### src/rtl/dds_sincos_gen.sv
// dds_sincos_gen: quadrature sine/cosine synthesizer.
// A 64-step phase wheel advances once every max(period,1) clocks; a 17-entry
// quarter-wave ROM plus quadrant symmetry produces 8-bit signed sin/cos samples.
// Outputs are registered from the pre-update phase (one cycle phase->output).
// Optional build macro: DDS_PERIOD_CHANGE_RESTART_EN -- when defined, any change
// of `period` after the first post-reset edge restarts the wheel at phase 0.
module dds_sincos_gen (
  input  logic              clk,
  input  logic              reset,
  input  logic [7:0]        period,
  output logic signed [7:0] my_sine_out,
  output logic signed [7:0] my_cosine_out
);

  logic [7:0] prescaler;
  logic [5:0] phase;
  logic [7:0] eff_period;
  logic       step;
  logic       restart;

  // Quarter-wave magnitude table, round(127*sin(2*pi*k/64)) for k = 0..16.
  function automatic logic [6:0] lut(input logic [4:0] k);
    logic [6:0] v;
    case (k)
      5'd0:    v = 7'd0;
      5'd1:    v = 7'd12;
      5'd2:    v = 7'd25;
      5'd3:    v = 7'd37;
      5'd4:    v = 7'd49;
      5'd5:    v = 7'd60;
      5'd6:    v = 7'd71;
      5'd7:    v = 7'd81;
      5'd8:    v = 7'd90;
      5'd9:    v = 7'd98;
      5'd10:   v = 7'd106;
      5'd11:   v = 7'd112;
      5'd12:   v = 7'd117;
      5'd13:   v = 7'd122;
      5'd14:   v = 7'd125;
      5'd15:   v = 7'd126;
      default: v = 7'd127;
    endcase
    return v;
  endfunction

  // Full-wave sine from the quarter table: odd quadrants mirror the index,
  // upper half-wave negates. Magnitudes top out at 127, so no saturation.
  function automatic logic signed [7:0] sin_of(input logic [5:0] p);
    logic [1:0]        q;
    logic [3:0]        i;
    logic [6:0]        mag;
    logic signed [7:0] m8;
    q   = p[5:4];
    i   = p[3:0];
    mag = q[0] ? lut(5'd16 - {1'b0, i}) : lut({1'b0, i});
    m8  = signed'({1'b0, mag});
    return q[1] ? -m8 : m8;
  endfunction

  // A period of 0 behaves as 1; >= compare lets a shrinking period wrap at once.
  always_comb begin
    eff_period = (period == 8'd0) ? 8'd1 : period;
    step       = (prescaler >= (eff_period - 8'd1));
  end

`ifdef DDS_PERIOD_CHANGE_RESTART_EN
  logic [7:0] period_q;
  logic       primed;

  // Remember the last period seen; primed blocks a restart on the first edge.
  always_ff @(posedge clk or posedge reset) begin
    if (reset) begin
      period_q <= 8'd0;
      primed   <= 1'b0;
    end else begin
      period_q <= period;
      primed   <= 1'b1;
    end
  end

  // A period change after priming restarts the waveform phase-aligned.
  always_comb begin
    restart = primed && (period != period_q);
  end
`else
  // Phase stays continuous across period changes in this build.
  always_comb begin
    restart = 1'b0;
  end
`endif

  // Prescaler and phase wheel; phase wraps naturally at 6 bits.
  always_ff @(posedge clk or posedge reset) begin
    if (reset) begin
      prescaler <= 8'd0;
      phase     <= 6'd0;
    end else if (restart) begin
      prescaler <= 8'd0;
      phase     <= 6'd0;
    end else if (step) begin
      prescaler <= 8'd0;
      phase     <= phase + 6'd1;
    end else begin
      prescaler <= prescaler + 8'd1;
    end
  end

  // Output samples from the current (pre-update) phase; restart forces phase 0 values.
  always_ff @(posedge clk or posedge reset) begin
    if (reset) begin
      my_sine_out   <= 8'sd0;
      my_cosine_out <= 8'sd127;
    end else if (restart) begin
      my_sine_out   <= 8'sd0;
      my_cosine_out <= 8'sd127;
    end else begin
      my_sine_out   <= sin_of(phase);
      my_cosine_out <= sin_of(phase + 6'd16);
    end
  end

endmodule

### config.mk
export PLATFORM = asap7
export DESIGN_NAME = dds_sincos_gen
export DESIGN_NICKNAME = d
export VERILOG_FILES = /design/src/rtl/dds_sincos_gen.sv
export SDC_FILE = /design/constraint.sdc
export NUM_CORES = 1
export LEC_CHECK = 0
export BUFFER_PORTS_ARGS = -buffer_cell BUFx2_ASAP7_75t_R
export CAP_MARGIN = 10
export CORE_MARGIN = 1
export CORE_UTILIZATION = 60
export CORNER = TC
export CTS_CLUSTER_SIZE = 10
export DETAILED_ROUTE_END_ITERATION = 8
export PLACE_DENSITY = 0.82
export SLEW_MARGIN = 20
export SYNTH_ARGS = -nofsm -noshare
export SYNTH_HDL_FRONTEND = slang
export SYNTH_SLANG_ARGS = --single-unit
### constraint.sdc
# times in ps, capacitances in fF
create_clock -name clk -period 850 [get_ports clk]
set_input_delay 85 -clock clk [delete_from_list [all_inputs] [get_ports clk]]
set_output_delay 85 -clock clk [all_outputs]
set_load 10 [all_outputs]
# ---- After elaboration in Yosys (flattened, before gate mapping)
# Memory sizes are Yosys's and may differ from the RTL's.
# Cells that the tools add are included.
dict set report classes {
  n_addsub 8
  magnitude_cmp 1
  eq_ne 0
  mux 8
  reduce_logical 1
  div 0
  multipliers 0
  bitwise 0
  shift 0
}
# cell n
set op_table {}
lappend op_table {{$mux 8} 4}
lappend op_table {{$mux 7} 4}
lappend op_table {{$neg 7->8} 2}
lappend op_table {{$sub 5x4->5 const A} 2}
lappend op_table {{$add 8x1->8 const B} 1}
lappend op_table {{$ge 8x8->1} 1}
lappend op_table {{$logic_not 8->1} 1}
lappend op_table {{$sub 8x1->8 const B} 1}
lappend op_table {{$add 6x1->6 const B} 1}
lappend op_table {{$add 6x5->6 const B} 1}
dict set report totals {
  wordCells 26
  register_bits 30
  latchBits 0
  mem_count 4
  ramBits 0
  input_bits 10
  out_inout_bits 16
  rom_bits 448
}
# name depth word_bits rd rd_ports_with_merged_regs write_ports line
set mem_list {}
lappend mem_list {{(name not given)} 16 7 1 0 0 24} ;# case (k)
lappend mem_list {{(name not given)} 16 7 1 0 0 24}
lappend mem_list {{(name not given)} 16 7 1 0 0 24}
lappend mem_list {{(name not given)} 16 7 1 0 0 24}

# ---- Depth between registers and ports, before layout
# Gate-level depths: netlist (run 1).
# An unclocked memory read counts as a cell.
dict set report logic_depth {
  word_depth 7
  mapped_depth 9
  mapped_depth_nobuf 7
}

# ---- Least setup slack after synthesis (run 1)
# No wires, ideal clock.
dict set report synth_path {
  path_type {input port to flip-flop}
  startpoint {input port period[2]}
  endpoint {register phase[3]}
  stages 9
  setup_time_ps 26.7
  n_path_buf 2
  arrival_ps 331.7
  slack_ps 491.7
  t_required_ps 823.3
  path_cell_list {BUFx6f OR5x1 OR3x1 AO21x1 OA211x2 OA21x2 BUFx6f AO21x1 XNOR2x1}
}
dict set report synth_between {
  elab_chain_len 4
}
# item line
set synth_rtl {}
lappend synth_rtl {{start, declared} 10} ;# input logic [7:0] period,
lappend synth_rtl {{$logic_not 8->1} 62} ;# eff_period = (period == 8'd0) ? 8'd1 : period;
lappend synth_rtl {{$mux 8 (*)} 62}
lappend synth_rtl {{$sub 8x1->8 (*)} 63} ;# step = (prescaler >= (eff_period - 8'd1));
lappend synth_rtl {{$ge 8x8->1 (*)} 63}
lappend synth_rtl {{end signal, assigned} 102} ;# phase <= phase + 6'd1;
lappend synth_rtl {{end, declared} 16} ;# logic [5:0] phase;
# Every way passes the cells marked *; elsewhere a longest branch is shown, timed or not.
# A chain may end at the register's enable or synchronous reset.

# ---- Worst setup path in the final report (run 1)
dict set report layout_path {
  startpoint {register phase[3]}
  endpoint {register my_cosine_out[3]}
}
dict set report layout_between {
  elab_chain_len 7
  word_cells_on_any_way 8
  classes_between {add/sub: 3; mux: 3; memory: 2}
}
# item line
set layout_rtl {}
lappend layout_rtl {{$add 6x5->6 (*)} 118} ;# my_cosine_out <= sin_of(phase + 6'd16);
lappend layout_rtl {{$sub 5x4->5} 55} ;# mag = q[0] ? lut(5'd16 - {1'b0, i}) : lut({1'b0, i});
lappend layout_rtl {{$mem_v2 16x7} -}
lappend layout_rtl {{$mux 7} 24}
lappend layout_rtl {{$mux 7} 55}
lappend layout_rtl {{$neg 7->8} 57} ;# return q[1] ? -m8 : m8;
lappend layout_rtl {{$mux 8 (*)} 57}
lappend layout_rtl {{end signal, assigned} 118}
lappend layout_rtl {{end, declared} 12} ;# output logic signed [7:0] my_cosine_out
# Marks and branches as above.

==> flow_metrics.tcl, run 1 <==
set metrics [dict create \
    io_buffer_count 25 \
    fin_skew_ps 5.15 \
    postCtsSetupRepairBufs 0 \
    hold_slack_ps 64.3 \
    dp.cells 439 \
    ys_seq_area_share_pct 26.7 \
    num_io_pins 26 \
    cts_buffers 5 \
    setup_ws_ps 419 \
    groute.usage.overall_pct 9.42 \
    critPathCaptureType "register" \
    area_delta_synth_final_pct 7.28 \
    hpwl_microns 548 \
    detail_route.iter0.violations 117 \
    fin_crit_ps 431 \
    dieArea_sq_um 109 \
    drc 0 \
    synth_cell_type_count 35 \
    yosysMostFrequentCell "AO21x1" \
    pre_cts_slack_ps 427 \
    placed_area_sq_um 45.2 \
    rsz0062_at_grt "no" \
    async_flop_share_pct 100 \
    insertedDiodeCount 0 \
    netlist_area_sq_um 42.7 \
    tns_ps 0 \
    ys_seq_elements 30 \
    relSlewSlack_pct 32.6 \
    cts_tree "done" \
    cap_violations 0 \
    wl_per_cell_microns 1.88 \
    root_buffer "BUFx2" \
    m3_length_microns 407 \
    ctsHoldBuffers 0 \
    wl_m2_microns 315 \
    clk_pin_slew_ps 30 \
    power_density_nw_per_um2 10300 \
    cts_sinks 30 \
    r2r-start "phase[3]" \
    worstMarginPinSlew_ps 216 \
    ff2ff_setup_slack_ps 419 \
    setup_viol 0 \
    p_sw_uw 227 \
    crit_start "phase[3]" \
    ant_nets 0 \
    overflow 0 \
    syn_avg_cell_area_sq_um 0.120 \
    p_sw_share_pct 48.3 \
    grt_pass1_wl_microns 1370 \
    status "finished clean" \
    min_path_type "primary input to async pin" \
    synth_commonest_cells "53 x AO21x1, 32 x BUFx2, 32 x INVx1" \
    arrival_ps 483 \
    initial_core_util_pct 62.9 \
    yosys.area.top_type "DFFASRHQNx1" \
    wl_m4_microns 93 \
    clock.fmax_mhz 2320 \
    fin_util_pct 67.5 \
    via_per_inst 7.61 \
    vias 3388 \
    die_h_microns 10.4 \
    final_area_sq_um 45.8 \
    total_power_uw 470 \
    crit_required_ps 901 \
    hold_viol 0 \
    cts_resized 0 \
    nets 396 \
    wl_microns 835 \
    critPathKind "register to register" \
    ys.flop_type "DFFASRHQNx1" \
    p_comb_share_pct 75.5 \
    grt_pass1_vias 2896 \
    dr.pass1.iters 4 \
    min_period_over_period_pct 50.7 \
    grt_max_degree 47 \
    clk_latency_ps 52 \
    gp_congestion 0.555 \
    core_sq_um 67.8 \
    p_leak_nw 30.6 \
    syn_inst 355 \
    p_int_uw 243 \
    synth_top_area_share_pct 26.7 \
    die_x_microns 10.4 \
    htreeDepth 2 \
    drive_gt1_share_pct 30.1 \
    p_clk_share_pct 5.0 \
    power_frac_seq_pct 19.5 \
    yosysWarnings 1 \
    start_kind "register" \
    rows 30 \
    slew_viol_final 0 \
    cts.path.max_buffers 2 \
    ir_drop_v 0.00249 \
    stdcell_count 445 \
    r2r_cells 7 \
    critPathMaxFanout 28 \
    synth.area.top_cells "DFFASRHQNx1 27%, AO21x1 11%, BUFx2 5.5%" \
]
## layout make-up
class | instances | area, sq um
repair buffers | 31 | 2.35
tie cells | 30 | 1.31
flip-flops and latches | 30 | 11.4
clock buffers | 6 | 0.539
fillers | 401 | 22.0
inverters | 32 | 1.40
well taps | 60 | 1.75
multi-input cells | 256 | 27.0
## final timing paths
kind                               endpoint
max in group asynchronous  my_cosine_out[2]
max reg2reg                my_cosine_out[3]
max                        my_cosine_out[3]
min                          my_sine_out[6]
min reg2reg                    prescaler[4]
min in group clk               prescaler[4]
## sequential cells by signal, indices dropped and copies added (netlist names)
name and cells:
my_cosine_out 8, my_sine_out 8, phase 6, prescaler 8
## kinds of logic (layout without fill, tap and decap cells)
logic type               Yosys count  count (layout)  synth area share, %
adder cells (fa/ha/maj)            2               2                0.615
buffers and inverters             68              69                 9.84
flip-flops                        30              30                 26.7
other                              1              30                0.103
XOR/XNOR                          16              16                 6.22
AO/OA/AOI/OAI                    130             130                 33.4
AND/OR/NAND/NOR                  108             108                 23.1
## layout by cell type (no fill, tap or decap), types with 4 or more instances in the layout
master       Yosys  routed
OA21x2          21      21
OR2x2           12      12
BUFx3            2       6
XNOR2x2          6       6
OR3x1           16      16
AND3x1          21      21
NOR2x1          13      13
AOI21x1          5       5
AND2x2          17      17
XNOR2x1          6       6
AO22x1           4       4
XOR2x2           4       4
AO21x1          53      53
OAI22x1          4       4
TIEHIx1          1      30
DFFASRHQNx1     30      30
AO221x1         10      10
OA211x2         10      10
AO32x1           7       7
BUFx2           32      30
INVx1           32      32
NAND2x1         17      17
OAI21x1         10      10
## per-layer routing
layer  GRT usage, %  vias to the layer above  part of all wire [%]
M4             1.96                       28                    11
M3             17.7                      269                    49
M1                -                     1270                     -
M7                0                        -                     0
M5             2.31                        0                   2.2
M2             23.9                     1821                    38
M6                0                        0                     0
## critical path, cell delays in order, from the launching register on
cell	delay [ps]
DFFASRHQNx1	150
INVx1	108
NAND2x1	50
AND2x2	35
OAI22x1	13
OA21x2	28
AO21x1	22
AO21x1	21
## power groups by stage
stage	Combinational, mW	Sequential (mW)	Clock, mW
after floorplan	0.333	0.0838	0
after global placement	0.349	0.0926	0
after detailed placement	0.352	0.0929	0
after CTS	0.352	0.0915	0.0240
after global routing	0.368	0.0929	0.0250
final	0.355	0.0916	0.0235
No activity file was read; power rests on OpenSTA's default activity.
==> run 2: changes to the inputs <==
--- a/config.mk
+++ b/config.mk
@@ -8,11 +8,11 @@
 export BUFFER_PORTS_ARGS = -buffer_cell BUFx2_ASAP7_75t_R
 export CAP_MARGIN = 10
 export CORE_MARGIN = 1
-export CORE_UTILIZATION = 60
+export CORE_UTILIZATION = 55
 export CORNER = TC
 export CTS_CLUSTER_SIZE = 10
 export DETAILED_ROUTE_END_ITERATION = 8
-export PLACE_DENSITY = 0.82
+export PLACE_DENSITY = 0.79
 export SLEW_MARGIN = 20
 export SYNTH_ARGS = -nofsm -noshare
 export SYNTH_HDL_FRONTEND = slang
==> constraint.sdc (replaced) <==
# times in ps, capacitances in fF
create_clock -name clk -period 360 [get_ports clk]
set_input_delay 36 -clock clk [delete_from_list [all_inputs] [get_ports clk]]
set_output_delay 36 -clock clk [all_outputs]
set_load 10 [all_outputs]
==> run 2 against run 1 <==
Net effect:
- global-route usage is 0.64 points lower
- hold slack worse by 57 ps
- via count is 0.56% lower
- clock power grew to 3.1 times the previous value
- die area is 7.3% higher
- critical path type unchanged
- cell area is 3.0% higher
- largest power group unchanged
- sequential cell count stayed put
- clock skew is 0.86 ps lower
==> flow_metrics.tcl, run 2 (synthesis gave the netlist of run 1 again) <==
set metrics [dict create \
    cp_top_family "compound AO/OA/AOI/OAI gates" \
    fin_crit_ps 310 \
    io_buffer_count 25 \
    grt_pass1_wl_microns 1320 \
    slew_viol_final 0 \
    critPathMaxFanout 10 \
    critPathCaptureType "register" \
    grt_pass1_vias 2981 \
    vias 3369 \
    top_regs "my_cosine_out (8), my_sine_out (8), prescaler (8)" \
    cts.path.max_buffers 2 \
    power_density_nw_per_um2 24300 \
    ant_nets 0 \
    drive_gt1_share_pct 32.1 \
    grt_max_degree 45 \
    fin_skew_ps 4.29 \
    wl_per_cell_microns 1.77 \
    clk_latency_ps 52 \
    cp_num_buf_inv 0 \
    p_leak_nw 32.3 \
    cpPeakStageDelay_ps 77 \
    fin_util_pct 62.4 \
    clk_pin_slew_ps 33 \
    die_h_microns 10.8 \
    tns_ps 0 \
    start_kind "register" \
    wl_m4_microns 101 \
    rsz0062_at_grt "no" \
    crit_required_ps 391 \
    min_period_over_period_pct 86.2 \
    worstMarginPinSlew_ps 136 \
    htreeDepth 2 \
    pre_cts_slack_ps 27.2 \
    via_per_inst 7.32 \
    setup_ws_ps 49.7 \
    m3_length_microns 386 \
    insertedDiodeCount 0 \
    cts_buffers 5 \
    arrival_ps 341 \
    ir_drop_v 0.00800 \
    path_cells "XNOR2x2, OR3x1, AO21x1, AO31x2, AO21x1, AND2x4, XNOR2x1" \
    cap_violations 0 \
    drc 0 \
    wl_microns 813 \
    ctsHoldBuffers 0 \
    num_io_pins 26 \
    initial_core_util_pct 56.4 \
    area_delta_synth_final_pct 10.5 \
    gp_congestion 0.589 \
    critPathKind "register to register" \
    cts_sinks 30 \
    root_buffer "BUFx2" \
    clock.fmax_mhz 3220 \
    dieArea_sq_um 117 \
    hpwl_microns 576 \
    slowest_stage "DFFASRHQNx1" \
    relSlewSlack_pct 57.6 \
    setup_viol 0 \
    layout_common_cells "53 x AO21x1, 32 x INVx1, 30 x BUFx2, 30 x DFFASRHQNx1, 30 x TIEHIx1" \
    dr.pass1.iters 4 \
    nets 405 \
    min_path_type "primary input to async pin" \
    postCtsSetupRepairBufs 0 \
    final_area_sq_um 47.1 \
    wl_m2_microns 300 \
    cts_tree "done" \
    overflow 0 \
    hold_viol 0 \
    detail_route.iter0.violations 102 \
    groute.usage.overall_pct 8.77 \
    core_sq_um 75.6 \
    final_common_cell "AO21x1" \
    rows 32 \
    die_x_microns 10.8 \
    cts_resized 0 \
    status "finished clean" \
    placed_area_sq_um 46.3 \
    critPathMostFrequentCell "AO21x1" \
]
## run 2: cell type report
type	count	area [sq um]
fill	412	28.4
clock inverter	1	0.0875
clock buffer	7	0.744
timing repair buffer	40	3.31
sequential	30	11.4
multi-input combinational	256	27.0
tie	30	1.31
inverter	32	1.40
tap	64	1.87
## run 2: final timing paths
path                                   start          endpoint  depth (start not counted)  slack [ps]
worst max-delay path            prescaler[2]          phase[0]                          7          50
worst min-delay path                   reset    my_sine_out[3]                          2           7
worst max register to register  prescaler[2]          phase[0]                          7          50
worst min register to register      phase[5]  my_cosine_out[7]                          2          82
max in group asynchronous              reset      prescaler[1]                          3         259
min in group clk                   period[6]      prescaler[7]                          4          58
## run 2: layer usage
layer | global-route usage [%] | share of wire, % | up-vias
M1 | - | - | 1292
M2 | 21.7 | 37 | 1806
M3 | 16.6 | 47 | 247
M4 | 2.00 | 12 | 24
M5 | 2.67 | 3.1 | 0
M6 | 0 | 0 | 0
M7 | 0 | 0 | -
## run 2: worst reg2reg max path: stages (launching register included)
cell	delay [ps]
DFFASRHQNx1	77
XNOR2x2	48
OR3x1	30
AO21x1	24
AO31x2	20
AO21x1	42
AND2x4	36
XNOR2x1	13
## run 2: per-stage QoR
| step | cells | hold WS [ps] | total power [mW] |
|---|---|---|---|
| floorplan | 384 | 77.7 | 0.984 |
| global placement | 452 | 69.0 | 1.07 |
| detailed placement | 452 | 70.4 | 1.07 |
| CTS | 460 | 7.93 | 1.14 |
| global route | 460 | 9.58 | 1.19 |
| finish | 460 | 7.30 | 1.15 |
## run 2: report_power, final
| group | switching (mW) | total [mW] | internal [mW] | leakage, nW |
|---|---|---|---|---|
| combinational | 0.472 | 0.865 | 0.393 | 26.0 |
| sequential | 0.0366 | 0.210 | 0.173 | 5.33 |
| clock | 0.0369 | 0.0732 | 0.0362 | 0.989 |
| total | 0.545 | 1.15 | 0.602 | 32.3 |
==> run 3: changes to the inputs <==
--- a/config.mk
+++ b/config.mk
@@ -8,11 +8,12 @@
 export BUFFER_PORTS_ARGS = -buffer_cell BUFx2_ASAP7_75t_R
 export CAP_MARGIN = 10
 export CORE_MARGIN = 1
-export CORE_UTILIZATION = 55
+export CORE_UTILIZATION = 50
 export CORNER = TC
 export CTS_CLUSTER_SIZE = 10
 export DETAILED_ROUTE_END_ITERATION = 8
-export PLACE_DENSITY = 0.79
+export GPL_ROUTABILITY_DRIVEN = 0
+export PLACE_DENSITY = 0.73
 export SLEW_MARGIN = 20
 export SYNTH_ARGS = -nofsm -noshare
 export SYNTH_HDL_FRONTEND = slang
==> run 3 against run 2 <==
Net effect:
- global-route usage shrank 0.24 points
- total power grew 0.61%
- setup slack lost 5.9 ps
- via count grew 2.7%
- first-iteration DRC count grew 55%
- cell count grew 0.87%
- critical endpoint is now my_sine_out[1]
- largest power group unchanged
- highest routed layer unchanged
==> flow_metrics.tcl, run 3 (synthesis gave the netlist of run 1 again) <==
set metrics [dict create \
    crit_start "phase[2]" \
    die_h_microns 11.2 \
    arrival_ps 349 \
    cap_violations 0 \
    rows 33 \
    reg2reg_to "my_sine_out[1]" \
    setup_viol 0 \
    io_buffer_count 25 \
    slew_viol_final 0 \
    via_per_inst 7.45 \
    grt_pass1_wl_microns 1410 \
    area_delta_synth_final_pct 10.9 \
    endpoint "my_sine_out[1]" \
    final_area_sq_um 47.3 \
    insertedDiodeCount 0 \
    r2r_cells 7 \
    hold_viol 0 \
    busiest_layer "M2" \
    fin_crit_ps 316 \
    core_sq_um 81.8 \
    initial_core_util_pct 52.2 \
    final_common_cell "AO21x1" \
    critPathMaxFanout 9 \
    critPathKind "register to register" \
    clock.fmax_mhz 3160 \
    ir_drop_v 0.00793 \
    layout_common_cells "53 x AO21x1, 32 x INVx1, 31 x BUFx2, 30 x DFFASRHQNx1, 30 x TIEHIx1" \
    num_io_pins 26 \
    status "finished clean" \
    fin_skew_ps 5.04 \
    rsz0062_at_grt "no" \
    cts.path.max_buffers 2 \
    root_buffer "BUFx2" \
    overflow 0 \
    groute.usage.overall_pct 8.53 \
    cts_tree "done" \
    postCtsSetupRepairBufs 0 \
    drc 0 \
    use_m2_pct 21.7 \
    drive_gt1_share_pct 32.4 \
    grt_max_degree 46 \
    setup_ws_ps 43.8 \
    nets 407 \
    grt_util_m3_pct 16.4 \
    ff2ff_setup_slack_ps 44 \
    ant_nets 0 \
    die_x_microns 11.2 \
    cts_sinks 30 \
    grt_pass1_vias 2988 \
    tns_ps 0 \
    cpPeakStageDelay_ps 93 \
    crit_required_ps 393 \
    cp_num_buf_inv 2 \
    relSlewSlack_pct 52.7 \
    worstMarginPinSlew_ps 151 \
    placed_area_sq_um 46.5 \
    clk_latency_ps 51 \
    clk_pin_slew_ps 31 \
    slowest_stage "DFFASRHQNx1" \
    dr.pass1.iters 4 \
    ctsHoldBuffers 0 \
    detail_route.iter0.violations 158 \
    htreeDepth 2 \
    wl_per_cell_microns 1.86 \
    start_kind "register" \
    path_cells "INVx1, NAND2x1, OA211x2, AOI21x1, AO21x1, AO222x2, INVx1" \
    min_period_over_period_pct 87.8 \
    m4_usage_pct 2.00 \
    hpwl_microns 612 \
    min_path_type "primary input to async pin" \
    total_power_mw 1.15 \
    stdcell_count 464 \
    p_leak_nw 32.5 \
    dp.cells 456 \
    vias 3459 \
    critPathCaptureType "register" \
    cp_top_family "compound AO/OA/AOI/OAI gates" \
    cts_resized 0 \
    pre_cts_slack_ps 30.4 \
    top_regs "my_cosine_out (8), my_sine_out (8), prescaler (8)" \
    r2r-start "phase[2]" \
    path_depth 7 \
    power_density_nw_per_um2 24400 \
    critPathMostFrequentCell "INVx1" \
    dieArea_sq_um 126 \
    cts_buffers 5 \
    wl_microns 862 \
]
-- run 3: changes by cell type in the layout (fill, tap and decap cells not counted), sizes merged --
cell / delta
INV: -1
BUF: +3
-- run 3: power by group --
group | total (mW) | switching [mW] | internal (mW)
Combinational | 0.872 | 0.478 | 0.394
Sequential | 0.211 | 0.0377 | 0.173
Clock | 0.0715 | 0.0339 | 0.0376
-- run 3: per-stage QoR --
stage	hold slack [ps]	util, %
floorplan	77.7	-
global placement	71.0	56.8
detailed placement	73.4	56.8
CTS	13.6	57.8
global route	15.2	57.8
finish	14.6	57.8
-- run 3: how the worst min path moves through the flow --
stage          slack [ps]          endpoint   from
2_1_floorplan          78  my_cosine_out[7]  reset
3_3_place_gp           71    my_sine_out[7]  reset
3_5_place_dp           73    my_sine_out[7]  reset
4_1_cts                14    my_sine_out[3]  reset
5_1_grt                15    my_sine_out[3]  reset
6_report               15    my_sine_out[3]  reset
-- run 3: layer usage --
metal	vias up	wire length (microns)
M2	1887	334
M3	251	413
M1	1294	-
M4	27	95
M6	0	0
M5	0	19
M7	-	0
-- run 3: worst reg2reg max path, stage by stage (launching register included) --
cell         delay (ps)
DFFASRHQNx1          93
INVx1                50
NAND2x1              35
OA211x2              35
AOI21x1              10
AO21x1               24
AO222x2              43
INVx1                 9
-- run 3: layout make-up --
cell class,instances,area [sq um]
Fill cell,467,34.5
Multi-Input combinational cell,256,27.0
Sequential cell,30,11.4
Timing Repair Buffer,42,3.43
Tap cell,66,1.92
Inverter,32,1.40
Tie cell,30,1.31
Clock buffer,8,0.816
